`src/rtl/mux_pkg.sv`:
```
// mux_pkg: shared mode and output-stage state enums for mux_arb_n.
package mux_pkg;
    typedef enum logic {MODE_FIXED, MODE_RR} mode_e;
    typedef enum logic {EMPTY, FULL} state_e;
endpackage

```
`src/rtl/rr_arbiter.sv`:
```
// rr_arbiter: combinational wrap-around priority search starting at ptr.
module rr_arbiter #(
    parameter int NumInputs = 4,
    parameter int SelWidth  = $clog2(NumInputs)
) (
    input  logic [NumInputs-1:0] req,
    input  logic [SelWidth-1:0]  ptr,
    output logic [SelWidth-1:0]  grant,
    output logic                 grant_valid
);
    logic [SelWidth-1:0] idx;

    // Walk from farthest to nearest so the channel closest to ptr wins; ptr
    // values >= NumInputs are folded back into range by the modulo.
    always_comb begin
        grant       = '0;
        grant_valid = 1'b0;
        idx         = '0;
        for (int k = NumInputs - 1; k >= 0; k--) begin
            idx = SelWidth'((int'(ptr) + k) % NumInputs);
            if (req[idx]) begin
                grant       = idx;
                grant_valid = 1'b1;
            end
        end
    end
endmodule

```
`src/rtl/mux_arb_n.sv`:
```
// mux_arb_n: N-channel valid/ready mux with a one-word registered output stage,
// channel chosen by an external selector or by round-robin arbitration.
module mux_arb_n
    import mux_pkg::*;
#(
    parameter int    BusWidth  = 32,
    parameter int    NumInputs = 4,
    parameter int    SelWidth  = $clog2(NumInputs),
    parameter mode_e Mode      = MODE_FIXED
) (
    input  logic                                clk,
    input  logic                                reset_n,
    input  logic [NumInputs-1:0][BusWidth-1:0]  in_data,
    input  logic [NumInputs-1:0]                in_valid,
    output logic [NumInputs-1:0]                in_ready,
    input  logic [SelWidth-1:0]                 selector,
    output logic [BusWidth-1:0]                 out_data,
    output logic                                out_valid,
    input  logic                                out_ready,
    output logic [SelWidth-1:0]                 out_sel
);
    state_e              state, state_next;
    logic [SelWidth-1:0] ptr, ptr_next, arb_ptr, grant;
    logic                grant_valid, granted, load_en, xfer;

    assign arb_ptr = (Mode == MODE_RR) ? ptr : selector;

    rr_arbiter #(
        .NumInputs(NumInputs),
        .SelWidth (SelWidth)
    ) u_arb (
        .req        (in_valid),
        .ptr        (arb_ptr),
        .grant      (grant),
        .grant_valid(grant_valid)
    );

    // Fixed mode: the search starts at selector, so only a hit on selector itself counts.
    assign granted   = (Mode == MODE_RR) ? grant_valid
                     : grant_valid && grant == selector && int'(selector) < NumInputs;
    assign load_en   = (state == EMPTY) || out_ready;
    assign xfer      = reset_n && load_en && granted;
    assign out_valid = (state == FULL);

    always_ff @(posedge clk or negedge reset_n)
        if (!reset_n) begin
            state <= EMPTY;
            ptr   <= '0;
        end else begin
            state <= state_next;
            ptr   <= ptr_next;
        end

    always_comb begin
        in_ready   = '0;
        state_next = xfer ? FULL : (state == FULL && out_ready) ? EMPTY : state;
        ptr_next   = !xfer ? ptr : (grant == SelWidth'(NumInputs - 1)) ? '0 : grant + 1'b1;
        for (int i = 0; i < NumInputs; i++)
            in_ready[i] = xfer && grant == SelWidth'(i);
    end

    always_ff @(posedge clk or negedge reset_n)
        if (!reset_n) begin
            out_data <= '0;
            out_sel  <= '0;
        end else if (xfer) begin
            out_data <= in_data[grant];
            out_sel  <= grant;
        end
endmodule

```
`config.mk`:
```
export PLATFORM = asap7
export DESIGN_NAME = mux_arb_n
export DESIGN_NICKNAME = d
export VERILOG_FILES = /design/src/rtl/mux_pkg.sv /design/src/rtl/rr_arbiter.sv /design/src/rtl/mux_arb_n.sv
export SDC_FILE = /design/constraint.sdc
export NUM_CORES = 1
export LEC_CHECK = 0
export BUFFER_PORTS_ARGS = -buffer_cell BUFx2_ASAP7_75t_R
export CAP_MARGIN = 25
export CORE_MARGIN = 2.5
export CORE_UTILIZATION = 46
export CORNER = WC
export DETAILED_ROUTE_END_ITERATION = 7
export PLACE_DENSITY = 0.82
export SLEW_MARGIN = 20
export SYNTH_ARGS = -nofsm -noshare
export SYNTH_HDL_FRONTEND = slang
export SYNTH_SLANG_ARGS = --single-unit
```
`constraint.sdc`:
```
# times in ps, capacitances in fF
create_clock -name clk -period 515 [get_ports clk]
set_input_delay 77.25 -clock clk [delete_from_list [all_inputs] [get_ports clk]]
set_output_delay 77.25 -clock clk [all_outputs]
set_load 2 [all_outputs]
```
==> results.sh, run 1 <==
export IMPL_grt_pass1_vias=3724
export IMPL_syn_area_per_cell_um2=0.128
export IMPL_fill_cells=484
export IMPL_critical_path_required_ps=438
export IMPL_pin_count=176
export IMPL_synth_seq_cells=35
export IMPL_criticalPathCategory="reg2out"
export IMPL_drt_initial_drc_count=97
export IMPL_grt_usage_pct=8.04
export IMPL_die_y_um=14.1
export IMPL_skew_ps=9.21
export IMPL_critPathArrivalTime_ps=417
export IMPL_final_max_slew_viol_count=0
export IMPL_yosys_area_top_type="DFFASRHQNx1"
export IMPL_hold_path_class="in2reg"
export IMPL_ant_nets=0
export IMPL_grt_pass1_wl_um=2010
export IMPL_synth_area_top_cells="DFFASRHQNx1, AO32x1, AND2x2"
export IMPL_detail_route_wl_per_cell_um=2.40
export IMPL_cts_made_buffers=5
export IMPL_cellPowerDensity_mw_per_mm2=4590
export IMPL_setup_tns_ps=0
export IMPL_p_int_mw=0.163
export IMPL_p_seq_share_pct=34.3
export IMPL_p_clk_share_pct=15.1
export IMPL_ys_async_sr_fraction_pct=100
export IMPL_overflow=0
export IMPL_num_vias=3888
export IMPL_ys_flop_type="DFFASRHQNx1"
export IMPL_utilization_pct=67.9
export IMPL_fin_crit_sh_pct=96.0
export IMPL_clock_sinks=35
export IMPL_ys_warn_count=1
export IMPL_dr_wl_m4_um=206
export IMPL_gp_congestion=0.555
export IMPL_viasPerCell=6.70
export IMPL_final_seq_area_um2=13.3
export IMPL_worstPathCellList="NOR2x1 -> OR4x2 -> BUFx6f -> NOR3x2 -> BUFx2"
export IMPL_initial_core_util_pct=47.6
export IMPL_multiInputGateArea_um2=20.7
export IMPL_cp_start_kind="flop"
export IMPL_cpPeakStageDelay_ps=102
export IMPL_fmax_ghz=2.02
export IMPL_core_um2=80.8
export IMPL_place_hpwl_um=1180
export IMPL_clkTransAtPathRegs_ps=55
export IMPL_fp_dieW_um=14.1
export IMPL_swShare_pct=35.3
export IMPL_htree_levels=2
export IMPL_clockBufferDepth=2
export IMPL_synthCells=301
export IMPL_switchingPower_mw=0.0889
export IMPL_cp_max_fo=6
export IMPL_p_comb_share_pct=50.6
export IMPL_p_leak_nw=571
export IMPL_drc=0
export IMPL_max_cap_viol_count=0
export IMPL_rsz0062_at_grt="no"
export IMPL_setup_viol=0
export IMPL_port_buffer_count=175
export IMPL_relSlewSlack_pct=50.9
export IMPL_rows=33
export IMPL_synth_top_area_share_pct=34.5
export IMPL_fin_nets=650
export IMPL_stdcell_count=580
export IMPL_placed_cells=568
export IMPL_endpoint_kind="output pin"
export IMPL_root_buffer="BUFx2"
export IMPL_worst_slew_pin_transition_ps=157
export IMPL_outcome="finished, final reports clean"
export IMPL_die_area_um2=200
export IMPL_period_minus_slack_ps=494
export IMPL_yosys_cell_types_count=29
export IMPL_cts_tree="built"
export IMPL_crit_slowest_cell="DFFASRHQNx1"
export IMPL_wl_m2_um=362
export IMPL_syn2layout_area_growth_pct=42.7
export IMPL_ir_worst_vdd_uv=1270
export IMPL_drive_gt1_share_pct=55.4
export IMPL_routed_wl_um=1390
export IMPL_hold_viol=0
export IMPL_insertion_delay_ps=79
export IMPL_drt_pass1_iter_count=4
export IMPL_critPathTopFamily="simple AND/OR/NAND/NOR gates"
export IMPL_netlist_area_um2=38.5
export IMPL_crit_buf_inv=2
export IMPL_yosysSeqAreaShare_pct=34.5
export IMPL_antenna_cells=0
export IMPL_grt_max_degree=36
export IMPL_wl_m3_um=612
export IMPL_power_mw=0.252
==> path summary, 6_finish.rpt <==
kind	start	cells after the start	to	slack, ps
max in group asynchronous	reset_n	2	out_data[12]	427
hold reg to reg	out_sel[0]	2	out_sel[0]	104
min in group asynchronous	reset_n	2	out_data[16]	40
setup reg to reg	out_valid	7	out_data[24]	48
hold / removal	in_data[25]	3	out_data[25]	19
setup / recovery	out_valid	5	in_ready[0]	21
==> what timing repair did <==
item	4_1_cts	5_1_grt
setup endpoints to repair	2	2
pin swaps	0	1
resized for setup	0	0
hold buffers	0	1
hold endpoints to repair	0	1
setup buffers	1	2
==> power groups by stage <==
stage	combinational (mW)	clock, mW	sequential, mW
after global routing	0.135	0.0399	0.0875
after detailed placement	0.128	0	0.0886
final	0.127	0.0380	0.0865
after CTS	0.128	0.0380	0.0866
after global placement	0.126	0	0.0883
after floorplan	0.0831	0	0.0877
==> metrics by stage <==
stage / hold slack [ps] / instance area, µm² / setup slack, ps
final: 18.6 / 54.9 / 20.7
after global routing: 14.7 / 54.9 / 3.07
after CTS: 0.714 / 54.6 / 12.5
after detailed placement: 91.7 / 53.8 / 5.32
after global placement: 91.5 / 53.8 / 14.7
after floorplan: 49.0 / 40.0 / 40.5
==> Yosys cell counts (9+ instances only) <==
master	n
AO21x1	18
OAI21x1	12
BUFx3	11
NAND2x1	20
DFFASRHQNx1	35
AOI21x1	9
AND3x1	12
INVx1	40
AO32x1	43
OR2x2	9
OR3x2	17
BUFx2	10
AND2x2	37
==> cell families (layout without fill, tap and decap cells) <==
kind of cell / Yosys count / count (layout) / share of synthesized area (%)
AOI/OAI and AO/OA: 95 / 95 / 28.6
buffers and inverters: 67 / 246 / 11.6
DFF: 35 / 35 / 34.5
other: 1 / 35 / 0.114
and+or+nand+nor: 103 / 103 / 25.3
==> area by class of cell <==
| cell class | count | share of cell area, % |
|---|---|---|
| Sequential cell | 35 | 24.2 |
| Multi-Input combinational cell | 198 | 37.7 |
| Tap cell | 66 | 3.50 |
| Tie cell | 35 | 2.79 |
| Inverter | 42 | 3.40 |
| Clock inverter | 1 | 0.159 |
| Timing Repair Buffer | 196 | 27.1 |
| Clock buffer | 7 | 1.17 |
==> cells in the final DEF, fill, tap and decap left out, types with 12 or more instances in the layout <==
master,count
TIEHIx1,35
NAND2x1,20
OAI21x1,12
BUFx2,191
AO32x1,43
AO21x1,18
OR3x2,17
INVx1,40
DFFASRHQNx1,35
AND3x1,12
AND2x2,37
==> layer usage <==
layer  share of wire (%)  vias to the layer above  global-route usage, %
M2                    26                     1933                   13.6
M1                     -                     1461                      -
M7                     0                        -                      0
M5                    15                        0                   6.82
M3                    44                      353                   15.3
M4                    15                      141                   4.21
M6                     0                        0                      0
==> worst reg2reg max path: cells and delay by family (launching register included) <==
| kind | cells | stage delay [ps] |
|---|---|---|
| and+or+nand+nor | 4 | 199 |
| DFF | 1 | 102 |
| buffers and inverters | 2 | 75 |
| AOI/OAI and AO/OA | 1 | 61 |
==> state kept, by name, summed over array words and instances (netlist names) <==
name and count:
out_data 32, out_sel 2, out_valid 1
No activity file was read; power rests on OpenSTA's default activity.
==> run 2: changes to the inputs <==
CORE_UTILIZATION = 45   (was 46)
PLACE_DENSITY = 0.81   (was 0.82)
==> run 2 against run 1 <==
Against the previous run: core utilization increased by 0.092 points; final cell count increased by 1.0%; non-clock buffer count increased by 6; combinational power about the same; clock power increased by 2%; wire length decreased by 0.79%; final area increased by 1.3%; worst hold slack got worse by 5.1 ps; sequential cell count unchanged; clock-buffer cell count decreased by 1; sequential power about the same; die area increased by 1.4%; critical path type unchanged; largest cell class unchanged.
==> results.sh, run 2 (same netlist as run 1, synthesis figures left out) <==
export IMPL_outcome="finished, final reports clean"
export IMPL_gp_congestion=0.554
export IMPL_fin_crit_sh_pct=94.0
export IMPL_core_um2=81.8
export IMPL_worst_slew_pin_transition_ps=130
export IMPL_detail_route_wl_per_cell_um=2.36
export IMPL_clkTransAtPathRegs_ps=58
export IMPL_grt_util_m3_pct=13.4
export IMPL_fmax_ghz=2.07
export IMPL_htree_levels=2
export IMPL_critical_path_required_ps=438
export IMPL_die_area_um2=203
export IMPL_crit_buf_inv=2
export IMPL_rsz0062_at_grt="no"
export IMPL_drt_pass1_iter_count=4
export IMPL_grt_pass1_vias=3724
export IMPL_skew_ps=7.19
export IMPL_final_common_cell="BUFx2"
export IMPL_setup_viol=0
export IMPL_num_vias=3853
export IMPL_max_cap_viol_count=0
export IMPL_final_cell_mix="BUFx2, AO32x1, INVx1"
export IMPL_fin_nets=656
export IMPL_ant_nets=0
export IMPL_die_y_um=14.2
export IMPL_critPathTopFamily="simple AND/OR/NAND/NOR gates"
export IMPL_overflow=0
export IMPL_fp_dieW_um=14.2
export IMPL_relSlewSlack_pct=59.4
export IMPL_hold_path_class="in2async"
export IMPL_port_buffer_count=175
export IMPL_hold_viol=0
export IMPL_cts_resized_gates=0
export IMPL_cpPeakStageDelay_ps=102
export IMPL_grt_pass1_wl_um=2010
export IMPL_largest_register="out_data"
export IMPL_busiest_layer="M2"
export IMPL_wl_m2_um=392
export IMPL_fill_cells=472
export IMPL_rows=33
export IMPL_critPathArrivalTime_ps=407
export IMPL_cts_tree="built"
export IMPL_grt_util_m2_pct=14.4
export IMPL_cts_made_buffers=5
export IMPL_setup_tns_ps=0
export IMPL_grt_usage_pct=8.02
export IMPL_drc=0
export IMPL_dr_wl_m4_um=266
export IMPL_p_leak_nw=583
export IMPL_crit_slowest_cell="DFFASRHQNx1"
export IMPL_viasPerCell=6.58
export IMPL_drt_initial_drc_count=122
export IMPL_clockBufferDepth=2
export IMPL_syn2layout_area_growth_pct=44.6
export IMPL_criticalPathCategory="reg2out"
export IMPL_drive_gt1_share_pct=56.0
export IMPL_place_ws_ps=17.0
export IMPL_initial_core_util_pct=47.1
export IMPL_pin_count=176
export IMPL_cellPowerDensity_mw_per_mm2=4570
export IMPL_insertion_delay_ps=79
export IMPL_endpoint_kind="output pin"
export IMPL_routed_wl_um=1380
export IMPL_cp_max_fo=5
export IMPL_root_buffer="BUFx2"
export IMPL_ir_worst_vdd_uv=1450
export IMPL_cp_start_kind="flop"
export IMPL_worstPathCellList="NOR2x1 -> OR4x2 -> BUFx6f -> NOR2x2 -> AND2x2 -> BUFx2"
export IMPL_grt_max_degree=36
export IMPL_clock_sinks=35
export IMPL_wl_m3_um=536
export IMPL_largest_reg_flops=32
export IMPL_worst_hold_slack_ps=13.5
export IMPL_antenna_cells=0
export IMPL_final_max_slew_viol_count=0
export IMPL_fin_ws_ps=30.7
export IMPL_place_hpwl_um=1170
export IMPL_grt_use_m4_pct=6.33
export IMPL_period_minus_slack_ps=484
-- run 2: what timing repair did --
action / 4_1_cts / 5_1_grt
setup buffers: 1 / 3
pin swaps: 0 / 1
hold buffers: 0 / 1
hold endpoints to repair: 0 / 1
setup endpoints to repair: 1 / 1
-- run 2: area by class of cell --
class	count	area (µm²)	area share, %
Multi-Input combinational cell	198	20.7	37.2
Timing Repair Buffer	202	15.6	28.0
Sequential cell	35	13.3	23.8
Tap cell	66	1.92	3.46
Inverter	42	1.87	3.35
Tie cell	35	1.53	2.75
Clock buffer	6	0.569	1.02
Clock inverter	2	0.175	0.314
-- run 2: power by group --
part | leakage, nW | internal (mW) | switching, mW
sequential | 83.6 | 0.0805 | 0.00578
clock | 11.8 | 0.0159 | 0.0230
combinational | 488 | 0.0670 | 0.0616
total | 583 | 0.163 | 0.0904
-- run 2: routing by layer --
metal  vias up  part of all wire (%)
M1        1473                     -
M2        1897                    28
M3         365                    39
M4         112                    19
M5           4                    14
M6           2                     0
M7           -                     0
-- run 2: through the flow --
stage | instance area, µm² | instances | total power [mW] | utilization [%]
detailed placement | 54.1 | 571 | 0.217 | 66.2
global route | 55.7 | 586 | 0.265 | 68.0
finish | 55.7 | 586 | 0.254 | 68.0
floorplan | 40.0 | 335 | 0.171 | -
global placement | 54.1 | 571 | 0.216 | 66.2
CTS | 54.9 | 580 | 0.255 | 67.2
-- run 2: final timing paths --
path | from | to | cells after the start | slack [ps]
worst max-delay path | out_valid | in_ready[2] | 6 | 31
worst min-delay path | reset_n | out_data[27] | 2 | 13
worst max register to register | out_valid | out_data[18] | 7 | 82
worst min register to register | out_sel[0] | out_sel[0] | 2 | 102
max in group asynchronous | reset_n | out_sel[1] | 4 | 368
min in group clk | in_data[30] | out_data[30] | 3 | 17
==> run 3: changes to the inputs <==
CORE_MARGIN = 1   (was 2.5)
CTS_BUF_LIST = BUFx4_ASAP7_75t_R   (was unset)
==> run 3 against run 2 <==
Against the previous run: power shrank 0.99%; wire length shrank 17%; global-route usage grew 2.8 points; clock power grew 3%; sequential power grew 0.5%; final cell count shrank 1.9%; worst hold slack lost 1.9 ps; sequential cell count is the same; register-to-register slack lost 18 ps; core utilization shrank 1.6 points; via count shrank 0.88%; critical endpoint is now in_ready[0]; largest cell class unchanged.
==> results.sh, run 3 (same netlist as run 1, synthesis figures left out) <==
export IMPL_outcome="finished, final reports clean"
export IMPL_port_buffer_count=175
export IMPL_worst_hold_slack_ps=11.6
export IMPL_detail_route_wl_per_cell_um=1.98
export IMPL_setup_viol=0
export IMPL_syn2layout_area_growth_pct=41.1
export IMPL_crit_buf_inv=2
export IMPL_rsz0062_at_grt="no"
export IMPL_final_max_slew_viol_count=0
export IMPL_fin_area_um2=54.3
export IMPL_p_leak_nw=558
export IMPL_p_comb_share_pct=49.6
export IMPL_dr_wl_m4_um=165
export IMPL_core_um2=81.8
export IMPL_final_seq_area_um2=13.3
export IMPL_largest_register="out_data"
export IMPL_wl_m2_um=363
export IMPL_switchingPower_mw=0.0869
export IMPL_grt_max_degree=38
export IMPL_hold_viol=0
export IMPL_clkTransAtPathRegs_ps=29
export IMPL_swShare_pct=34.5
export IMPL_setup_tns_ps=0
export IMPL_hold_path_class="in2reg"
export IMPL_rrSetupSlack_ps=64
export IMPL_critPathTopFamily="simple AND/OR/NAND/NOR gates"
export IMPL_overflow=0
export IMPL_r2r_start="out_valid"
export IMPL_skew_ps=2.36
export IMPL_largest_reg_flops=32
export IMPL_criticalPathCategory="reg2out"
export IMPL_num_vias=3819
export IMPL_crit_slowest_cell="DFFASRHQNx1"
export IMPL_rr_worst_depth=6
export IMPL_die_area_um2=127
export IMPL_fin_ws_ps=17.2
export IMPL_crit_path_end="in_ready[0]"
export IMPL_clock_sinks=35
export IMPL_cp_max_fo=37
export IMPL_post_dp_cell_area_um2=53.4
export IMPL_antenna_cells=0
export IMPL_ir_worst_vdd_uv=1560
export IMPL_rows=33
export IMPL_die_y_um=11.2
export IMPL_viasPerCell=6.64
export IMPL_root_buffer="BUFx4"
export IMPL_worstPathCellList="NOR2x1 -> OR4x2 -> BUFx10 -> NOR3x2 -> BUFx2"
export IMPL_cellPowerDensity_mw_per_mm2=4640
export IMPL_final_common_cell="BUFx2"
export IMPL_drt_initial_drc_count=95
export IMPL_fill_cells=478
export IMPL_critPathArrivalTime_ps=421
export IMPL_grt_pass1_vias=3825
export IMPL_final_cell_mix="BUFx2, AO32x1, INVx1"
export IMPL_wl_m3_um=521
export IMPL_place_hpwl_um=915
export IMPL_grt_pass1_wl_um=1750
export IMPL_ant_nets=0
export IMPL_placed_cells=566
export IMPL_p_seq_share_pct=34.5
export IMPL_place_ws_ps=-4.06
export IMPL_fin_nets=645
export IMPL_cpPeakStageDelay_ps=94
export IMPL_grt_usage_pct=10.8
export IMPL_initial_core_util_pct=47.1
export IMPL_r2r_end="out_data[28]"
export IMPL_pin_count=176
export IMPL_drc=0
export IMPL_drt_pass1_iter_count=4
export IMPL_max_cap_viol_count=0
export IMPL_utilization_pct=66.4
export IMPL_power_mw=0.252
export IMPL_fin_crit_sh_pct=96.7
export IMPL_gp_congestion=0.559
export IMPL_routed_wl_um=1140
export IMPL_cts_tree="built"
export IMPL_endpoint_kind="output pin"
export IMPL_cts_made_buffers=5
export IMPL_cp_depth=5
export IMPL_p_clk_share_pct=15.9
export IMPL_period_minus_slack_ps=498
export IMPL_insertion_delay_ps=76
export IMPL_multiInputGateArea_um2=20.7
export IMPL_critical_path_startpoint="out_valid"
export IMPL_cp_start_kind="flop"
export IMPL_stdcell_count=575
export IMPL_worst_slew_pin_transition_ps=236
export IMPL_fp_dieW_um=11.2
export IMPL_critical_path_required_ps=438
export IMPL_p_int_mw=0.164
export IMPL_clockBufferDepth=2
export IMPL_fmax_ghz=2.01
export IMPL_htree_levels=2
export IMPL_drive_gt1_share_pct=55.0
export IMPL_relSlewSlack_pct=26.2
==> run 3: changes by cell type in the layout (fill, tap and decap cells not counted) <==
cell	previous run	this run
BUFx10	2	1
BUFx6f	10	2
INVx2	2	3
BUFx3	1	2
INVx3	1	0
BUFx2	195	186
INVx5	1	0
BUFx4	0	7
==> run 3: area by class of cell <==
cell class | instances | share of cell area [%]
inverters | 42 | 3.44
well taps | 66 | 3.54
clock inverters | 1 | 0.107
clock buffers | 7 | 1.32
tie cells | 35 | 2.82
flip-flops and latches | 35 | 24.4
repair buffers | 191 | 26.2
multi-input cells | 198 | 38.1
==> run 3: worst min-delay path by stage <==
| stage | start | to | slack (ps) | cells past startpoint |
|---|---|---|---|---|
| CTS | out_ready | out_valid | 10 | 2 |
| floorplan | reset_n | out_data[0] | 49 | 0 |
| global placement | out_valid | out_valid | 90 | 1 |
| finish | out_ready | out_valid | 12 | 2 |
| detailed placement | out_valid | out_valid | 91 | 1 |
| global route | out_ready | out_valid | 10 | 2 |
==> run 3: timing repair <==
item | CTS | global route
endpoints found under the hold margin | 0 | 0
setup buffers | 1 | 0
setup endpoints to repair | 1 | 0
resized for setup | 1 | 0
hold buffers | 0 | 0
==> run 3: routing by layer <==
metal / share of wire, % / track usage (%)
M5: 7.9 / 5.46
M7: 0 / 0
M3: 46 / 20.9
M6: 0 / 0
M2: 32 / 22.4
M4: 14 / 4.39
==> run 3: power by group through the flow <==
stage               Clock, mW  Combinational [mW]  Sequential (mW)
finish                 0.0402               0.125           0.0868
global route           0.0426               0.131           0.0876
CTS                    0.0407               0.125           0.0869
detailed placement          0               0.125           0.0886
global placement            0               0.123           0.0883
floorplan                   0              0.0831           0.0877
